$ cat src/rtl/irq_ctrl_pkg.sv
// Shared constants for the interrupt controller: bus window, register offsets,
// FSM state encodings and the "no interrupt" id.
package irq_ctrl_pkg;

  localparam logic [31:0] DEV2ADDR_BEGIN = 32'h0000_7F80;
  localparam logic [31:0] DEV2ADDR_END   = 32'h0000_7F9F;

  localparam logic [4:0] IRQ_CTRL_OFS_CTRL    = 5'h00;
  localparam logic [4:0] IRQ_CTRL_OFS_MASK    = 5'h04;
  localparam logic [4:0] IRQ_CTRL_OFS_MODE    = 5'h08;
  localparam logic [4:0] IRQ_CTRL_OFS_PENDING = 5'h0C;
  localparam logic [4:0] IRQ_CTRL_OFS_CLAIM   = 5'h10;
  localparam logic [4:0] IRQ_CTRL_OFS_RAW     = 5'h14;

  localparam logic [1:0] IRQ_IDLE = 2'd0;
  localparam logic [1:0] IRQ_REQ  = 2'd1;
  localparam logic [1:0] IRQ_SVC  = 2'd2;

  localparam logic [2:0] IRQ_ID_NONE = 3'd7;

endpackage

$ cat src/rtl/irq_prio_enc.sv
// Lowest-index-wins priority encoder; id is IRQ_ID_NONE when nothing is requesting.
module irq_prio_enc
  import irq_ctrl_pkg::*;
#(
  parameter int NIRQ = 6
) (
  input  logic [NIRQ-1:0] req,
  output logic            valid,
  output logic [2:0]      id
);

  always_comb begin
    valid = 1'b0;
    id    = IRQ_ID_NONE;
    for (int i = NIRQ - 1; i >= 0; i--) begin
      if (req[i]) begin
        valid = 1'b1;
        id    = 3'(i);
      end
    end
  end

endmodule

$ cat src/rtl/irq_ctrl.sv
// Memory-mapped, non-nested interrupt controller with one ack-handshaked request to CP0.
// Optional IRQ_CTRL_SYNC_EN adds a 2-flop synchroniser ahead of the sample register.
//
//   state    | meaning
//   IRQ_IDLE | nothing outstanding, waiting for an eligible pending line
//   IRQ_REQ  | int_req high, waiting for int_ack (falls back if eligibility vanishes)
//   IRQ_SVC  | line claimed, int_id valid, waiting for an EOI write to CLAIM
module irq_ctrl
  import irq_ctrl_pkg::*;
#(
  parameter logic [31:0] base = DEV2ADDR_BEGIN,
  parameter int          NIRQ = 6
) (
  input  logic            clk,
  input  logic            reset,
  input  logic [31:0]     Addr,
  input  logic            we,
  input  logic [31:0]     wd,
  output logic [31:0]     RD,
  input  logic [NIRQ-1:0] irq_in,
  output logic            int_req,
  input  logic            int_ack,
  output logic [2:0]      int_id
);

  logic [31:0]     offset;
  logic            sel;
  logic [4:0]      rsel;
  logic            wr_ctrl, wr_mask, wr_mode, wr_pend, wr_claim;

  logic            ge;
  logic [NIRQ-1:0] mask, mode, pending, pending_d;
  logic [NIRQ-1:0] samp, samp_d, prev;
  logic [NIRQ-1:0] eligible, edge_set, w1c, claim_clr;
  logic            elig_valid;
  logic [2:0]      top_id;
  logic [1:0]      state, state_d;
  logic [2:0]      id_d;
  logic            unused_wd;

  assign unused_wd = ^wd[31:NIRQ];

  assign offset   = Addr - base;
  assign sel      = (offset[31:5] == 27'd0);
  assign rsel     = offset[4:0];
  assign wr_ctrl  = we & sel & (rsel == IRQ_CTRL_OFS_CTRL);
  assign wr_mask  = we & sel & (rsel == IRQ_CTRL_OFS_MASK);
  assign wr_mode  = we & sel & (rsel == IRQ_CTRL_OFS_MODE);
  assign wr_pend  = we & sel & (rsel == IRQ_CTRL_OFS_PENDING);
  assign wr_claim = we & sel & (rsel == IRQ_CTRL_OFS_CLAIM);

`ifdef IRQ_CTRL_SYNC_EN
  logic [NIRQ-1:0] sync1, sync2;

  always_ff @(posedge clk or posedge reset) begin
    if (reset) begin
      sync1 <= '0;
      sync2 <= '0;
    end else begin
      sync1 <= irq_in;
      sync2 <= sync1;
    end
  end

  assign samp_d = sync2;
`else
  assign samp_d = irq_in;
`endif

  always_ff @(posedge clk or posedge reset) begin
    if (reset) begin
      samp <= '0;
      prev <= '0;
    end else begin
      samp <= samp_d;
      prev <= samp;
    end
  end

  always_ff @(posedge clk or posedge reset) begin
    if (reset) begin
      ge   <= 1'b0;
      mask <= '0;
      mode <= '0;
    end else begin
      if (wr_ctrl) ge <= wd[0];
      if (wr_mask) mask <= wd[NIRQ-1:0];
      if (wr_mode) mode <= wd[NIRQ-1:0];
    end
  end

  assign eligible = pending & mask & {NIRQ{ge}};

  irq_prio_enc #(.NIRQ(NIRQ)) u_prio_enc (
    .req   (eligible),
    .valid (elig_valid),
    .id    (top_id)
  );

  // A fresh edge in the same cycle beats both W1C and the claim clear.
  always_comb begin
    edge_set  = samp & ~prev;
    w1c       = wr_pend ? wd[NIRQ-1:0] : '0;
    claim_clr = '0;
    if ((state == IRQ_REQ) && int_ack && elig_valid)
      claim_clr = mode & (NIRQ'(1) << top_id);
    pending_d = (mode & (edge_set | (pending & ~w1c & ~claim_clr))) | (~mode & samp);
  end

  always_ff @(posedge clk or posedge reset) begin
    if (reset) pending <= '0;
    else       pending <= pending_d;
  end

  always_comb begin
    state_d = state;
    id_d    = int_id;
    case (state)
      IRQ_IDLE: begin
        if (elig_valid) state_d = IRQ_REQ;
      end
      IRQ_REQ: begin
        if (!elig_valid) begin
          state_d = IRQ_IDLE;
        end else if (int_ack) begin
          state_d = IRQ_SVC;
          id_d    = top_id;
        end
      end
      IRQ_SVC: begin
        if (wr_claim) begin
          state_d = IRQ_IDLE;
          id_d    = IRQ_ID_NONE;
        end
      end
      default: begin
        state_d = IRQ_IDLE;
        id_d    = IRQ_ID_NONE;
      end
    endcase
  end

  always_ff @(posedge clk or posedge reset) begin
    if (reset) begin
      state   <= IRQ_IDLE;
      int_req <= 1'b0;
      int_id  <= IRQ_ID_NONE;
    end else begin
      state   <= state_d;
      int_req <= (state_d == IRQ_REQ);
      int_id  <= id_d;
    end
  end

  always_comb begin
    RD = '0;
    if (sel) begin
      case (rsel)
        IRQ_CTRL_OFS_CTRL:    RD = {31'd0, ge};
        IRQ_CTRL_OFS_MASK:    RD = {{(32-NIRQ){1'b0}}, mask};
        IRQ_CTRL_OFS_MODE:    RD = {{(32-NIRQ){1'b0}}, mode};
        IRQ_CTRL_OFS_PENDING: RD = {{(32-NIRQ){1'b0}}, pending};
        IRQ_CTRL_OFS_CLAIM:   RD = {29'd0, int_id};
        IRQ_CTRL_OFS_RAW:     RD = {{(32-NIRQ){1'b0}}, samp};
        default:              RD = '0;
      endcase
    end
  end

endmodule

$ cat config.mk
export PLATFORM = asap7
export DESIGN_NAME = irq_ctrl
export DESIGN_NICKNAME = d
export VERILOG_FILES = /design/src/rtl/irq_ctrl_pkg.sv /design/src/rtl/irq_prio_enc.sv /design/src/rtl/irq_ctrl.sv
export SDC_FILE = /design/constraint.sdc
export NUM_CORES = 1
export LEC_CHECK = 0
export BUFFER_PORTS_ARGS = -buffer_cell BUFx4_ASAP7_75t_R
export CELL_PAD_IN_SITES_DETAIL_PLACEMENT = 1
export CELL_PAD_IN_SITES_GLOBAL_PLACEMENT = 2
export CORE_ASPECT_RATIO = 0.6
export CORE_UTILIZATION = 30
export CORNER = TC
export DETAILED_ROUTE_END_ITERATION = 7
export PLACE_DENSITY_LB_ADDON = 0.25
export SYNTH_ARGS = -nofsm -noshare
export SYNTH_HDL_FRONTEND = slang
export SYNTH_HIERARCHICAL = 1
export SYNTH_MINIMUM_KEEP_SIZE = 0
export SYNTH_SLANG_ARGS = --single-unit
export TNS_END_PERCENT = 30
$ cat constraint.sdc
# times in ps, capacitances in fF
create_clock -name clk -period 420 [get_ports clk]
set_input_delay 42 -clock clk [delete_from_list [all_inputs] [get_ports clk]]
set_output_delay 42 -clock clk [all_outputs]
set_load 5 [all_outputs]
$ cat asap7_excerpts/config.mk
# Some lines of asap7/config.mk
# A value set with ?= is a default, which the design's own settings replace.
export DONT_USE_CELLS          = *x1p*_ASAP7* *xp*_ASAP7*
export DONT_USE_CELLS          += SDF* ICG*
export MIN_ROUTING_LAYER       ?= M2
export MIN_CLK_ROUTING_LAYER   ?= M4
export MAX_ROUTING_LAYER       ?= M7
$ cat asap7_excerpts/tech.lef
# Some lines of asap7/lef/asap7_tech_1x_201209.lef
LAYER M1
  TYPE ROUTING ;
  DIRECTION VERTICAL ;
  PITCH 0.036 ;
  WIDTH 0.018 ;
END M1
LAYER M2
  TYPE ROUTING ;
  DIRECTION HORIZONTAL ;
  WIDTH 0.018 ;
  PITCH 0.045 0.036 ;
END M2
LAYER M3
  TYPE ROUTING ;
  DIRECTION VERTICAL ;
  PITCH 0.036 ;
  WIDTH 0.018 ;
END M3
LAYER M4
  TYPE ROUTING ;
  DIRECTION HORIZONTAL ;
  PITCH 0.048 ;
  WIDTH 0.024 ;
END M4
LAYER M5
  TYPE ROUTING ;
  DIRECTION VERTICAL ;
  PITCH 0.048 ;
  WIDTH 0.024 ;
END M5
LAYER M6
  TYPE ROUTING ;
  DIRECTION HORIZONTAL ;
  PITCH 0.064 ;
  WIDTH 0.032 ;
END M6
LAYER M7
  TYPE ROUTING ;
  DIRECTION VERTICAL ;
  PITCH 0.064 ;
  WIDTH 0.032 ;
  TYPE ROUTING ;
  DIRECTION VERTICAL ;
END M7
# Some lines of asap7/lef/asap7sc7p5t_28_R_1x_220121a.lef
SITE asap7sc7p5t
  CLASS CORE ;
  SIZE 0.054 BY 0.270 ;
END asap7sc7p5t
$ cat asap7_excerpts/setRC.tcl
# Some lines of asap7/setRC.tcl
# kohm/um and fF/um, for estimates until the routed wires are extracted.
set_layer_rc -layer M2 -resistance 4.62311E-02 -capacitance 1.84542E-01
set_layer_rc -layer M3 -resistance 3.63251E-02 -capacitance 1.53955E-01
set_layer_rc -layer M4 -resistance 2.03083E-02 -capacitance 1.89434E-01
set_layer_rc -layer M5 -resistance 1.93005E-02 -capacitance 1.71593E-01
set_layer_rc -layer M6 -resistance 1.18619E-02 -capacitance 1.76146E-01
set_layer_rc -layer M7 -resistance 1.25311E-02 -capacitance 1.47030E-01
set_wire_rc -signal -resistance 3.23151E-02 -capacitance 1.73323E-01
set_wire_rc -clock -resistance 5.13971E-02 -capacitance 1.44549E-01
$ cat asap7_excerpts/cells.lib
/* An excerpt, not the whole library; the values are those that the flow read. It holds, for a
   selection of cell families, the type with the most instances after synthesis of run 1. Some cells
   of the worst setup path after layout of run 1 are included. Some of that path's arcs have their
   delay table, in full. Units and nominal conditions, the same in each file, are given once.
   Everything else is left out. */
/* asap7/lib/NLDM/asap7sc7p5t_AO_RVT_TT_nldm_211120.lib.gz */
library (asap7sc7p5t_AO_RVT_TT_nldm_211120) {
  delay_model : table_lookup;
  capacitive_load_unit (1,ff);
  leakage_power_unit : "1pW";
  time_unit : "1ps";
  voltage_unit : "1V";
  nom_temperature : 25;
  nom_voltage : 0.7;
  operating_conditions (PVT_0P7V_25C) {
    process : 1;
    temperature : 25;
    voltage : 0.7;
  }
  lu_table_template (delay_template_7x7_x1) {
    variable_1 : input_net_transition;
    variable_2 : total_output_net_capacitance;
  }
  cell (AO21x2_ASAP7_75t_R) {
    area : 0.10206;
    pin (Y) {
      direction : output;
      function : "(A1 * A2) + (B)";
      max_capacitance : 92.16;
      timing () {
        related_pin : "A1";
        timing_sense : positive_unate;
        timing_type : combinational;
        cell_rise (delay_template_7x7_x1) {
          index_1 ("5, 10, 20, 40, 80, 160, 320");
          index_2 ("1.44, 2.88, 5.76, 11.52, 23.04, 46.08, 92.16");
          values ( \
            "20.2842, 23.944, 30.2981, 42.0542, 64.9992, 110.649, 201.796", \
            "21.4301, 25.0835, 31.4383, 43.1955, 66.1498, 111.801, 202.944", \
            "23.6579, 27.293, 33.6409, 45.3794, 68.3283, 113.982, 205.129", \
            "27.4792, 31.2099, 37.6147, 49.3877, 72.2717, 117.929, 209.096", \
            "33.1814, 36.9999, 43.4641, 55.2913, 78.4088, 124.023, 215.215", \
            "40.9707, 44.9927, 51.6106, 63.5778, 86.662, 132.432, 223.689", \
            "50.8409, 55.296, 62.2711, 74.4347, 97.5459, 143.323, 234.713" \
          );
        }
      }
    }
    pin (A1) {
      direction : input;
      capacitance : 0.556339;
    }
    pin (A2) {
      direction : input;
      capacitance : 0.5718;
    }
    pin (B) {
      direction : input;
      capacitance : 0.572446;
    }
  }
}
/* asap7/lib/NLDM/asap7sc7p5t_INVBUF_RVT_TT_nldm_220122.lib.gz */
library (asap7sc7p5t_INVBUF_RVT_TT_nldm_211120) {
  cell (BUFx2_ASAP7_75t_R) {
    area : 0.0729;
    leakage_power () {
      value : 136.426;
    }
    pin (Y) {
      direction : output;
      function : "A";
      max_capacitance : 92.16;
    }
    pin (A) {
      direction : input;
      capacitance : 0.534279;
    }
  }
  cell (INVx1_ASAP7_75t_R) {
    area : 0.04374;
    leakage_power () {
      value : 51.1588;
    }
    pin (Y) {
      direction : output;
      function : "!A";
      max_capacitance : 46.08;
    }
    pin (A) {
      direction : input;
      capacitance : 0.619928;
    }
  }
}
/* asap7/lib/NLDM/asap7sc7p5t_SEQ_RVT_TT_nldm_220123.lib */
library (asap7sc7p5t_SEQ_RVT_TT_nldm_220123) {
  cell (DFFASRHQNx1_ASAP7_75t_R) {
    area : 0.37908;
    leakage_power () {
      value : 288.555;
    }
    pin (QN) {
      direction : output;
      function : "IQN";
      max_capacitance : 46.08;
    }
    pin (CLK) {
      direction : input;
      capacitance : 0.462899;
    }
    pin (D) {
      direction : input;
      capacitance : 0.561679;
    }
    pin (RESETN) {
      direction : input;
      capacitance : 0.73979;
    }
    pin (SETN) {
      direction : input;
      capacitance : 1.07945;
    }
    ff (IQN,IQNN) {
      clear : "!SETN";
      clocked_on : "CLK";
      next_state : "!D";
      preset : "!RESETN";
    }
  }
}
/* asap7/lib/NLDM/asap7sc7p5t_SIMPLE_RVT_TT_nldm_211120.lib.gz */
library (asap7sc7p5t_SIMPLE_RVT_TT_nldm_211120) {
  lu_table_template (delay_template_7x7_x1) {
    variable_1 : input_net_transition;
    variable_2 : total_output_net_capacitance;
  }
  cell (NAND3x1_ASAP7_75t_R) {
    area : 0.16038;
    pin (Y) {
      direction : output;
      function : "(!A) + (!B) + (!C)";
      max_capacitance : 46.08;
      timing () {
        related_pin : "A";
        timing_sense : negative_unate;
        timing_type : combinational;
        cell_fall (delay_template_7x7_x1) {
          index_1 ("5, 10, 20, 40, 80, 160, 320");
          index_2 ("0.72, 1.44, 2.88, 5.76, 11.52, 23.04, 46.08");
          values ( \
            "7.00636, 9.10444, 13.1814, 21.2321, 37.3035, 69.4216, 133.634", \
            "8.51117, 10.5822, 14.6369, 22.7354, 38.8542, 70.974, 135.207", \
            "10.548, 13.2876, 17.7969, 25.8329, 41.9126, 73.9065, 138.127", \
            "13.0771, 16.8545, 22.8364, 32.2364, 48.2353, 80.3468, 144.316", \
            "15.7842, 20.8201, 29.0211, 41.6064, 60.9784, 93.1158, 156.771", \
            "18.0576, 25.0637, 36.195, 53.3133, 79.241, 117.729, 181.637", \
            "19.0048, 28.351, 43.2832, 66.4655, 101.282, 153.941, 232.671" \
          );
        }
      }
    }
    pin (A) {
      direction : input;
      capacitance : 1.29358;
    }
    pin (B) {
      direction : input;
      capacitance : 1.26033;
    }
    pin (C) {
      direction : input;
      capacitance : 1.208;
    }
  }
  cell (OR3x1_ASAP7_75t_R) {
    area : 0.08748;
    leakage_power () {
      value : 98.7865;
    }
    pin (Y) {
      direction : output;
      function : "(A) + (B) + (C)";
      max_capacitance : 46.08;
      timing () {
        related_pin : "B";
        timing_sense : positive_unate;
        timing_type : combinational;
        cell_rise (delay_template_7x7_x1) {
          index_1 ("5, 10, 20, 40, 80, 160, 320");
          index_2 ("0.72, 1.44, 2.88, 5.76, 11.52, 23.04, 46.08");
          values ( \
            "13.835, 16.9088, 22.7416, 34.1775, 56.9089, 102.297, 192.989", \
            "15.564, 18.6326, 24.4727, 35.9151, 58.6513, 104.04, 194.734", \
            "18.5964, 21.6863, 27.5411, 39.0138, 61.7936, 107.149, 197.887", \
            "22.7478, 25.8686, 31.7771, 43.2836, 66.0511, 111.463, 202.177", \
            "28.2969, 31.4438, 37.3344, 48.8049, 71.7245, 117.19, 207.858", \
            "35.3496, 38.7073, 44.6286, 56.1119, 78.9543, 124.601, 215.412", \
            "43.5154, 47.1063, 53.3978, 64.7669, 87.5583, 133.073, 224.447" \
          );
        }
      }
    }
    pin (A) {
      direction : input;
      capacitance : 0.591509;
    }
    pin (B) {
      direction : input;
      capacitance : 0.553062;
    }
    pin (C) {
      direction : input;
      capacitance : 0.553348;
    }
  }
}
Use of the excerpt's cells after synthesis of run 1
{"cell_type": "INVx1", "n": 42, "area_um2": 1.837}
{"cell_type": "DFFASRHQNx1", "n": 36, "area_um2": 13.647}
{"cell_type": "BUFx2", "n": 30, "area_um2": 2.187}
{"cell_type": "OR3x1", "n": 22, "area_um2": 1.925}
{"cell_type": "NAND3x1", "n": 1, "area_um2": 0.160}
{"cell_type": "AO21x2", "n": 1, "area_um2": 0.102}
{"cell_type": "types not in the excerpt (25)", "n": 138, "area_um2": 14.565}
{"cell_type": "all cells", "n": 270, "area_um2": 34.423}

Cell delays on the worst setup path of the routed design of run 1
Extracted parasitics: loads include the wires, and delays are computed at the effective capacitance, not at the whole load.
{"block": "layout_launch", "kind": "input -> output", "port_arrival_ps": 42.0}
{"cell_type": "BUFx4", "pins": "A to Y", "edges": "rise to rise", "input_wire_delay_ps": 0.1, "input_slew_ps": 0.2, "fanout": 1, "output_load_fF": 0.62, "cell_delay_ps": 19.3, "t_out_ps": 61.3}
{"cell_type": "AND4x2", "pins": "D to Y", "edges": "rise to rise", "input_wire_delay_ps": 0.0, "input_slew_ps": 9.0, "fanout": 5, "output_load_fF": 3.84, "cell_delay_ps": 43.8, "t_out_ps": 105.2}
{"cell_type": "AO21x2", "pins": "A1 to Y", "edges": "rise to rise", "input_wire_delay_ps": 0.2, "input_slew_ps": 28.1, "fanout": 6, "output_load_fF": 5.63, "cell_delay_ps": 34.6, "t_out_ps": 140.0}
{"cell_type": "OR3x1", "pins": "B to Y", "edges": "rise to rise", "input_wire_delay_ps": 0.6, "input_slew_ps": 30.8, "fanout": 3, "output_load_fF": 3.32, "cell_delay_ps": 31.5, "t_out_ps": 172.1}
{"cell_type": "NAND3x1", "pins": "A to Y", "edges": "rise to fall", "input_wire_delay_ps": 0.3, "input_slew_ps": 33.4, "fanout": 2, "output_load_fF": 1.94, "cell_delay_ps": 17.5, "t_out_ps": 189.9}
{"cell_type": "OR5x1", "pins": "C to Y", "edges": "fall to fall", "input_wire_delay_ps": 0.1, "input_slew_ps": 22.5, "fanout": 6, "output_load_fF": 9.01, "cell_delay_ps": 80.8, "t_out_ps": 270.9}
{"cell_type": "AOI21x1", "pins": "B to Y", "edges": "fall to rise", "input_wire_delay_ps": 2.4, "input_slew_ps": 76.8, "fanout": 1, "output_load_fF": 0.83, "cell_delay_ps": 25.3, "t_out_ps": 298.5}
{"cell_type": "BUFx4", "pins": "A to Y", "edges": "rise to rise", "input_wire_delay_ps": 0.1, "input_slew_ps": 28.5, "fanout": 1, "output_load_fF": 5.14, "cell_delay_ps": 34.6, "t_out_ps": 333.3}
{"block": "layout_capture", "t_arrival_ps": 333.7, "t_required_ps": 378.0, "slack_ps": 44.3}

==> results of run 1 <==
path summary, 6_finish.rpt:
path | startpoint | end | slack (ps) | depth (start not counted)
worst max-delay path | Addr[10] | RD[1] | 44 | 8
worst min-delay path | irq_in[3] | samp[3]$_DFF_PP0_ | 9 | 2
worst max register to register | ge$_DFFE_PP0P_ | pending[0]$_DFF_PP0_ | 47 | 9
worst min register to register | samp[4]$_DFF_PP0_ | prev[4]$_DFF_PP0_ | 58 | 1
max in group asynchronous | reset | samp[5]$_DFF_PP0_ | 270 | 3
min in group asynchronous | reset | samp[2]$_DFF_PP0_ | 42 | 2
repair_timing:
item / CTS / global route
endpoints found under the hold margin: 6 / 0
hold buffers: 6 / 0
setup endpoints to repair: 0 / 0
metal layers:
| metal | vias to the layer above | GRT usage [%] | part of all wire, % |
|---|---|---|---|
| M1 | 1068 | - | - |
| M2 | 1610 | 17.9 | 43 |
| M3 | 184 | 11.6 | 40 |
| M4 | 61 | 3.05 | 11 |
| M5 | 0 | 2.09 | 5.1 |
| M6 | 0 | 0 | 0 |
| M7 | - | 0 | 0 |
cells in the mapped netlist (all sizes together), types with 2 or more instances:
master and count:
AND4 3, AND5 9, OR2 2, OR5 4, AND2 9, INV 42, OA222 5, BUF 30
AOI21 9, OA211 5, AO21 13, OA22 4, NAND2 8, OR3 23, OAI21 14, OR4 9
DFFASRHQN 36, OA21 15, NOR2 10, AND3 13
cell families after synthesis:
kind of cell | count (synthesis) | share of synthesized area, %
and+or+nand+nor | 91 | 25.2
buffers and inverters | 72 | 11.7
AOI/OAI and AO/OA | 67 | 22.3
DFF | 36 | 39.6
xor gates and xnor gates | 2 | 0.932
other | 2 | 0.254
per-stage QoR:
step | cells | cell area [um^2]
after global placement | 418 | 42.5
after CTS | 432 | 43.8
final | 432 | 43.8
after global routing | 432 | 43.8
after detailed placement | 418 | 42.5
after floorplan | 330 | 37.0
cell type report:
class | instances | area (um^2)
clock buffer | 8 | 0.831
fill | 736 | 67.8
inverter | 42 | 1.84
multi-input combinational | 160 | 16.7
sequential | 36 | 13.6
tap | 60 | 1.75
tie | 62 | 2.71
timing repair buffer | 64 | 6.34
power by group through the flow:
stage / combinational, mW / sequential (mW) / clock [mW]
2_1_floorplan: 0.0778 / 0.0991 / 0
3_3_place_gp: 0.101 / 0.101 / 0
3_5_place_dp: 0.101 / 0.102 / 0
4_1_cts: 0.103 / 0.0992 / 0.0685
5_1_grt: 0.107 / 0.100 / 0.0714
6_report: 0.103 / 0.0992 / 0.0675
registers in the layout (all words and copies together), names as in the netlist:
name and flops:
pending 6, mode 6, samp 6, mask 6, ge 1, state 2
int_id 3, prev 6
placed cells by master (no fill, tap or decap), drive strengths merged:
master	n
BUF	72
INV	42
DFFASRHQN	36
TIEHI	36
TIELO	26
OR3	23
OA21	15
OAI21	14
AND3	13
AO21	13
NOR2	10
AND2	9
AOI21	9
AND5	9
OR4	9
NAND2	8
OA211	5
OA222	5
OR5	4
OA22	4
AND4	3
OR2	2
XOR2	1
AOI22	1
XNOR2	1
NAND3	1
AO22	1
==> run summary, run 1 <==
Die ar. = 163 um^2
Routed wire length = 928 um
Final nets = 445
Max stage delay on crit path = 81 ps
Netlist Area Pre-Place = 34.4 um^2
Max VDD drop = 0.00136 V
Crit-path max FO = 6
CTS Sinks = 36
# port buffers = 57
Core area = 112 um^2
M3 wire length = 375 um
Slew HR = 31.5%
Number of I/O pins = 110
CP max stage cell = OR5x1
Routability congestion estimate = 0.537
Area grow syn2layout = 27.2%
Gate power share = 38.1%
Dominant cells by area after synthesis = DFFASRHQNx1 40%, BUFx2 6.4%, OR3x1 5.6%
Seq/Total Area, Yosys = 39.6%
H-tree depth = 2
Cells after synthesis = 270
CTS root buf = BUFx4
Global route overflow = 0
Post-route DRC = 0
Post-DP HPWL = 759 um
Wl on M2 = 401 um
Switch share = 37.3%
M4 WL = 103 um
Seq pwr share = 36.8%
First-pass GRT wire length = 1.43 mm
Crit path DAT = 334 ps
Vias in the first global route = 2,791
Worst hold path class = in2reg
Initial DRC count = 45
Synth async-reset ratio = 100%
WS Path Type = in2out
Number of vias per cell = 6.77
Clock power frac = 25.1%
P_int = 169 uW
Max Clk Rate = 2660 MHz
Switching Power = 101 uW
Status = finished clean
Worst-case clock buffer depth = 2
Clock Skew = 2.54 ps
Setup Fix Bufs, Post-CTS = 0
Leak Pwr = 32.4 nW
Post-synth top area cell = DFFASRHQNx1
Worst-Skew Late Latency = 55 ps
Worst-path cell chain = BUFx4, AND4x2, AO21x2, OR3x1, NAND3x1, OR5x1, AOI21x1, BUFx4
Die X-Extent = 15.8 um
Prevailing post-synth register cell = DFFASRHQNx1
Max-slew violations = 0
Top delay family on crit path = simple AND/OR/NAND/NOR gates
Row cnt = 30
Final setup TNS = 0 ps
Final WS setup = 44.3 ps
Clock transition at path regs = 22 ps
Yosys warns = 33
Pwr Density = 6150 mW/mm^2
Starting Density = 30.9%
Period utilisation layout = 89.4%
Share of the synthesized area in the top cell type = 39.6%
CTS tree = done
Startpoint Class = primary input
Resized cells post-CTS = 0
Max_cap viols = 0
Worst Tran Pin Value = 219 ps
Core Util, Final = 39.3%
Mean Syn Cell Area = 0.127 um^2
# setup viols final = 0
WHS = 8.81 ps
Number of synthesized register bits = 36
Fraction of layout cells with a size suffix above 1 = 32.3%
Hold Vio Cnt, Final = 0
CP Data Required Time = 378 ps
Pin count of the biggest net entering global routing = 24
CP Capture Type = output port
Die Y = 10.3 um
Library cells used by synthesis = 31
Via count = 2,923
Fin crit period = 376 ps
Unrepaired setup endpoints after global routing = false
Cts bufs inserted = 5
# diodes = 0
Crit path buf inv count = 2
Total Power = 269 uW
Crit path top cell by count = BUFx4
GRT Total Usage = 7.01%
Place WS = 45.4 ps
Drt pass-1 iters = 4
Routed wire per std cell = 2.15 um
Post-DRT Antenna Nets = 0
No activity file was read; power rests on OpenSTA's default activity.
==> run 2: changes to the inputs <==
CORE_UTILIZATION = 32   (was 30)
clock period = 450 ps   (was 420 ps; I/O delays follow)
==> run summary, run 2 (synthesis results as in run 1) <==
# port buffers = 57
Crit path DAT = 333 ps
Post-route DRC = 0
Routed wire length = 914 um
Crit path top cell by count = BUFx4
Clock Skew = 3.44 ps
Drt pass-1 iters = 2
Post-DP HPWL = 736 um
Number of I/O pins = 110
Max Clk Rate = 2640 MHz
Fin crit period = 378 ps
Via count = 2,918
Final nets = 445
Die ar. = 154 um^2
Worst-path cell chain = BUFx4, AND4x2, AND2x2, AND4x1, NAND2x1, OR5x1, AOI21x1, BUFx4
Max VDD drop = 0.00113 V
Die Y = 10.0 um
Initial DRC count = 31
Max stage delay on crit path = 81 ps
Most common cell after layout, fill and taps aside = BUFx4
Startpoint Class = primary input
Place WS = 71.8 ps
Worst-case clock buffer depth = 2
Non-filler cells, final = 430
Final WS setup = 71.9 ps
CTS tree = done
Core Util, Final = 41.9%
Max_cap viols = 0
Cts hold-fix bufs = 6
Period utilisation layout = 84.0%
Hold Vio Cnt, Final = 0
Crit-path max FO = 6
WHS = 10.6 ps
Wl on M2 = 395 um
WS Path Type = in2out
Pwr Density = 5750 mW/mm^2
Routed wire per std cell = 2.13 um
Slew HR = 37.8%
Status = finished clean
Final instance area = 43.7 um^2
CP max stage cell = OR5x1
Global route overflow = 0
Final setup TNS = 0 ps
Worst hold path class = in2reg
H-tree depth = 2
Max-slew violations = 0
Fraction of layout cells with a size suffix above 1 = 32.3%
Routability congestion estimate = 0.529
First-pass GRT wire length = 1.41 mm
FF-to-FF setup slack = 75 ps
CP Data Required Time = 405 ps
GRT Total Usage = 7.45%
Starting Density = 33.0%
Leak Pwr = 32.4 nW
CTS Sinks = 36
Area grow syn2layout = 27.0%
DP Area = 42.5 um^2
Number of vias per cell = 6.79
Resized cells post-CTS = 0
# setup viols final = 0
Worst Tran Pin Value = 199 ps
Clock transition at path regs = 23 ps
Worst-Skew Late Latency = 56 ps
Cts bufs inserted = 5
Vias in the first global route = 2,799
Row cnt = 29
Post-DRT Antenna Nets = 0
M3 wire length = 372 um
CP Capture Type = output port
Placed insts = 416
# diodes = 0
Setup Fix Bufs, Post-CTS = 0
Most frequent cells in the layout = 62 x BUFx4, 42 x INVx1, 36 x DFFASRHQNx1, 36 x TIEHIx1, 26 x TIELOx1
Pin count of the biggest net entering global routing = 23
CTS root buf = BUFx4
M4 WL = 91 um
Unrepaired setup endpoints after global routing = false
Core area = 104 um^2
Die X-Extent = 15.4 um
Total Power = 252 uW
-- run 2: cell counts in the layout (fill, tap and decap cells not counted) --
Identical to the previous run, type by type.
-- run 2: worst paths after layout --
| path | cells after the start | endpoint | from |
|---|---|---|---|
| max in group asynchronous | 3 | prev[5]$_DFF_PP0_ | reset |
| setup / recovery | 8 | RD[1] | Addr[10] |
| min in group asynchronous | 2 | samp[2]$_DFF_PP0_ | reset |
| hold reg to reg | 1 | prev[4]$_DFF_PP0_ | samp[4]$_DFF_PP0_ |
| setup reg to reg | 9 | pending[0]$_DFF_PP0_ | ge$_DFFE_PP0P_ |
| hold / removal | 2 | samp[2]$_DFF_PP0_ | irq_in[2] |
-- run 2: power breakdown --
group | internal, mW | switching, mW
Sequential | 0.0826 | 0.0101
Clock | 0.0318 | 0.0313
Combinational | 0.0430 | 0.0527
-- run 2: area by class of cell --
cell class	instances	area, um^2
fillers	700	60.7
multi-input cells	160	16.7
flip-flops and latches	36	13.6
repair buffers	64	6.34
tie cells	62	2.71
inverters	42	1.84
well taps	58	1.69
clock buffers	8	0.831
-- run 2: worst max-delay path, delay by kind of cell --
| kind | cells | cell delay (ps) |
|---|---|---|
| AO/OA/AOI/OAI | 1 | 24 |
| buffers and inverters | 2 | 53 |
| AND/OR/NAND/NOR | 5 | 207 |
-- run 2: routing by layer --
metal	share of wire, %	vias to the layer above	GRT usage (%)
M6	0	0	0
M4	10	67	3.28
M3	41	199	12.4
M5	6.0	0	2.56
M7	0	-	0
M1	-	1068	-
M2	43	1584	18.5
==> run 3: changes to the inputs <==
ABC_AREA = 1   (was default)
CORE_UTILIZATION = 30   (was 32)
clock period = 350 ps   (was 450 ps; I/O delays follow)
==> run summary, run 3 <==
Yosys warns = 33
Die Y = 10.7 um
Global route overflow = 0
Crit path DAT = 383 ps
List of most frequent post-synthesis cells = 64 x INVx1, 37 x NOR2x1, 36 x DFFASRHQNx1
CTS Sinks = 36
Area occupied by multi-input gates = 18.7 um^2
Hold Vio Cnt, Final = 0
Wl on M2 = 408 um
M3 wire length = 359 um
Seq/Total Area, Yosys = 36.3%
Core area = 121 um^2
H-tree depth = 2
Post-synth top area cell = DFFASRHQNx1
Routability congestion estimate = 0.539
Drt pass-1 iters = 3
M4 WL = 65 um
Pwr Density = 4640 mW/mm^2
Top delay family on crit path = simple AND/OR/NAND/NOR gates
Place WS = 25.7 ps
Dominant cells by area after synthesis = DFFASRHQNx1 36%, NOR2x1 8.6%, INVx1 7.4%
# setup viols final = 0
Status = finished clean
WS Path Type = reg2reg
CP Capture Type = flip-flop
First-pass GRT wire length = 1.34 mm
Max VDD drop = 0.00132 V
# diodes = 0
DP Area = 45.9 um^2
CTS tree = done
Startpoint Class = flip-flop
Max_cap viols = 0
CP max stage cell = DFFASRHQNx1
Post-route DRC = 0
Resized cells post-CTS = 0
GRT Total Usage = 6.20%
Worst-case clock buffer depth = 2
Crit-path max FO = 7
Worst Tran Pin Value = 146 ps
Row cnt = 31
Die X-Extent = 16.5 um
Period utilisation layout = 94.7%
CTS root buf = BUFx4
Register Area = 13.6 um^2
Initial DRC count = 50
Pin count of the biggest net entering global routing = 23
Fin crit period = 331 ps
Crit path top cell by count = AND3x1
Share of the synthesized area in the top cell type = 36.3%
Number of I/O pins = 110
Final instance area = 47.7 um^2
Post-DRT Antenna Nets = 0
Number of synthesized register bits = 36
CP Data Required Time = 401 ps
Worst-Skew Late Latency = 58 ps
Most frequent cells in the layout = 64 x INVx1, 62 x BUFx4, 37 x NOR2x1
Clock transition at path regs = 23 ps
Starting Density = 31.2%
Max stage delay on crit path = 66 ps
Unrepaired setup endpoints after global routing = false
Number of vias per cell = 5.90
Max Clk Rate = 3020 MHz
Vias in the first global route = 2,763
Routed wire per std cell = 1.83 um
Leak Pwr = 36.0 nW
Max-slew violations = 0
Worst-path cell chain = INVx1, AND3x1, NOR2x2, NAND3x1, AND3x1, INVx1, OR4x1, AND3x1, OAI21x1, NAND2x1
Mean Syn Cell Area = 0.121 um^2
Synth async-reset ratio = 100%
Post-DP HPWL = 742 um
Most common cell in the netlist = INVx1
Routed wire length = 886 um
Clock Skew = 4.51 ps
Via count = 2,857
Library cells used by synthesis = 29
Final setup TNS = 0 ps
Core Util, Final = 39.5%
Cells after synthesis = 311
Filler Cells Inserted = 805
Worst hold path class = in2reg
Slew HR = 54.3%
Prevailing post-synth register cell = DFFASRHQNx1
# port buffers = 57
Fraction of layout cells with a size suffix above 1 = 28.4%
Crit path buf inv count = 2
Most common cell after layout, fill and taps aside = INVx1
Die ar. = 176 um^2
Final nets = 495
Netlist Area Pre-Place = 37.6 um^2
Area grow syn2layout = 26.7%
Final WS setup = 18.7 ps
Cts bufs inserted = 5
==> run 3: cell count changes in the layout (fill, tap and decap cells not counted), sizes merged, moves of 6 or more <==
cell / change
OR4: -7
OA21: -11
INV: +27
NOR2: +32
NAND2: +23
OR3: -16
AND5: -6
AO22: +6
==> run 3: kinds of logic (layout without fill, tap and decap cells) <==
group,count (synthesis),count (layout),synth area share (%)
AND/OR/NAND/NOR,118,118,31.4
XOR/XNOR,2,2,0.853
other,2,62,0.233
flip-flops,36,36,36.3
AO/OA/AOI/OAI,58,58,17.6
buffers and inverters,95,146,13.7
==> run 3: cell type report <==
| type | count | area share (%) |
|---|---|---|
| Clock buffer | 6 | 1.50 |
| Clock inverter | 2 | 0.336 |
| Inverter | 67 | 6.24 |
| Multi-Input combinational cell | 178 | 39.3 |
| Sequential cell | 36 | 28.6 |
| Tap cell | 62 | 3.79 |
| Tie cell | 62 | 5.69 |
| Timing Repair Buffer | 71 | 14.5 |
==> run 3: worst paths after layout <==
path	start	end	slack (ps)	depth (start not counted)
setup / recovery	ge$_DFFE_PP0P_	pending[3]$_DFF_PP0_	19	10
hold / removal	wd[0]	ge$_DFFE_PP0P_	8	2
setup reg to reg	ge$_DFFE_PP0P_	pending[3]$_DFF_PP0_	19	10
hold reg to reg	samp[3]$_DFF_PP0_	prev[3]$_DFF_PP0_	51	1
max in group asynchronous	reset	mode[1]$_DFFE_PP0P_	247	3
min in group asynchronous	reset	mode[0]$_DFFE_PP0P_	14	2
==> run 3: what timing repair did <==
action	CTS	global route
setup buffers	0	0
hold endpoints to repair	6	2
hold buffers	10	2
==> run 3: per-stage QoR <==
step           hold slack, ps  total power, mW  cells
6_report                 8.38            0.221    484
5_1_grt                  6.53            0.229    484
4_1_cts                 0.182            0.223    482
3_5_place_dp             47.6            0.136    464
3_3_place_gp             47.6            0.136    464
2_1_floorplan            24.6            0.122    371
==> run 3: layer usage <==
| layer | up-vias | share of wire (%) | GRT usage, % |
|---|---|---|---|
| M2 | 1540 | 46 | 15.5 |
| M5 | 0 | 5.9 | 1.84 |
| M3 | 142 | 41 | 10.4 |
| M7 | - | 0 | 0 |
| M6 | 0 | 0 | 0 |
| M4 | 63 | 7.3 | 2.88 |
| M1 | 1112 | - | - |
==> run 3: power breakdown <==
group	total [mW]	switching (mW)	internal, mW
Sequential	0.0851	0.00109	0.0840
Clock	0.0851	0.0448	0.0403
Combinational	0.0509	0.0312	0.0197
Total	0.221	0.0771	0.144
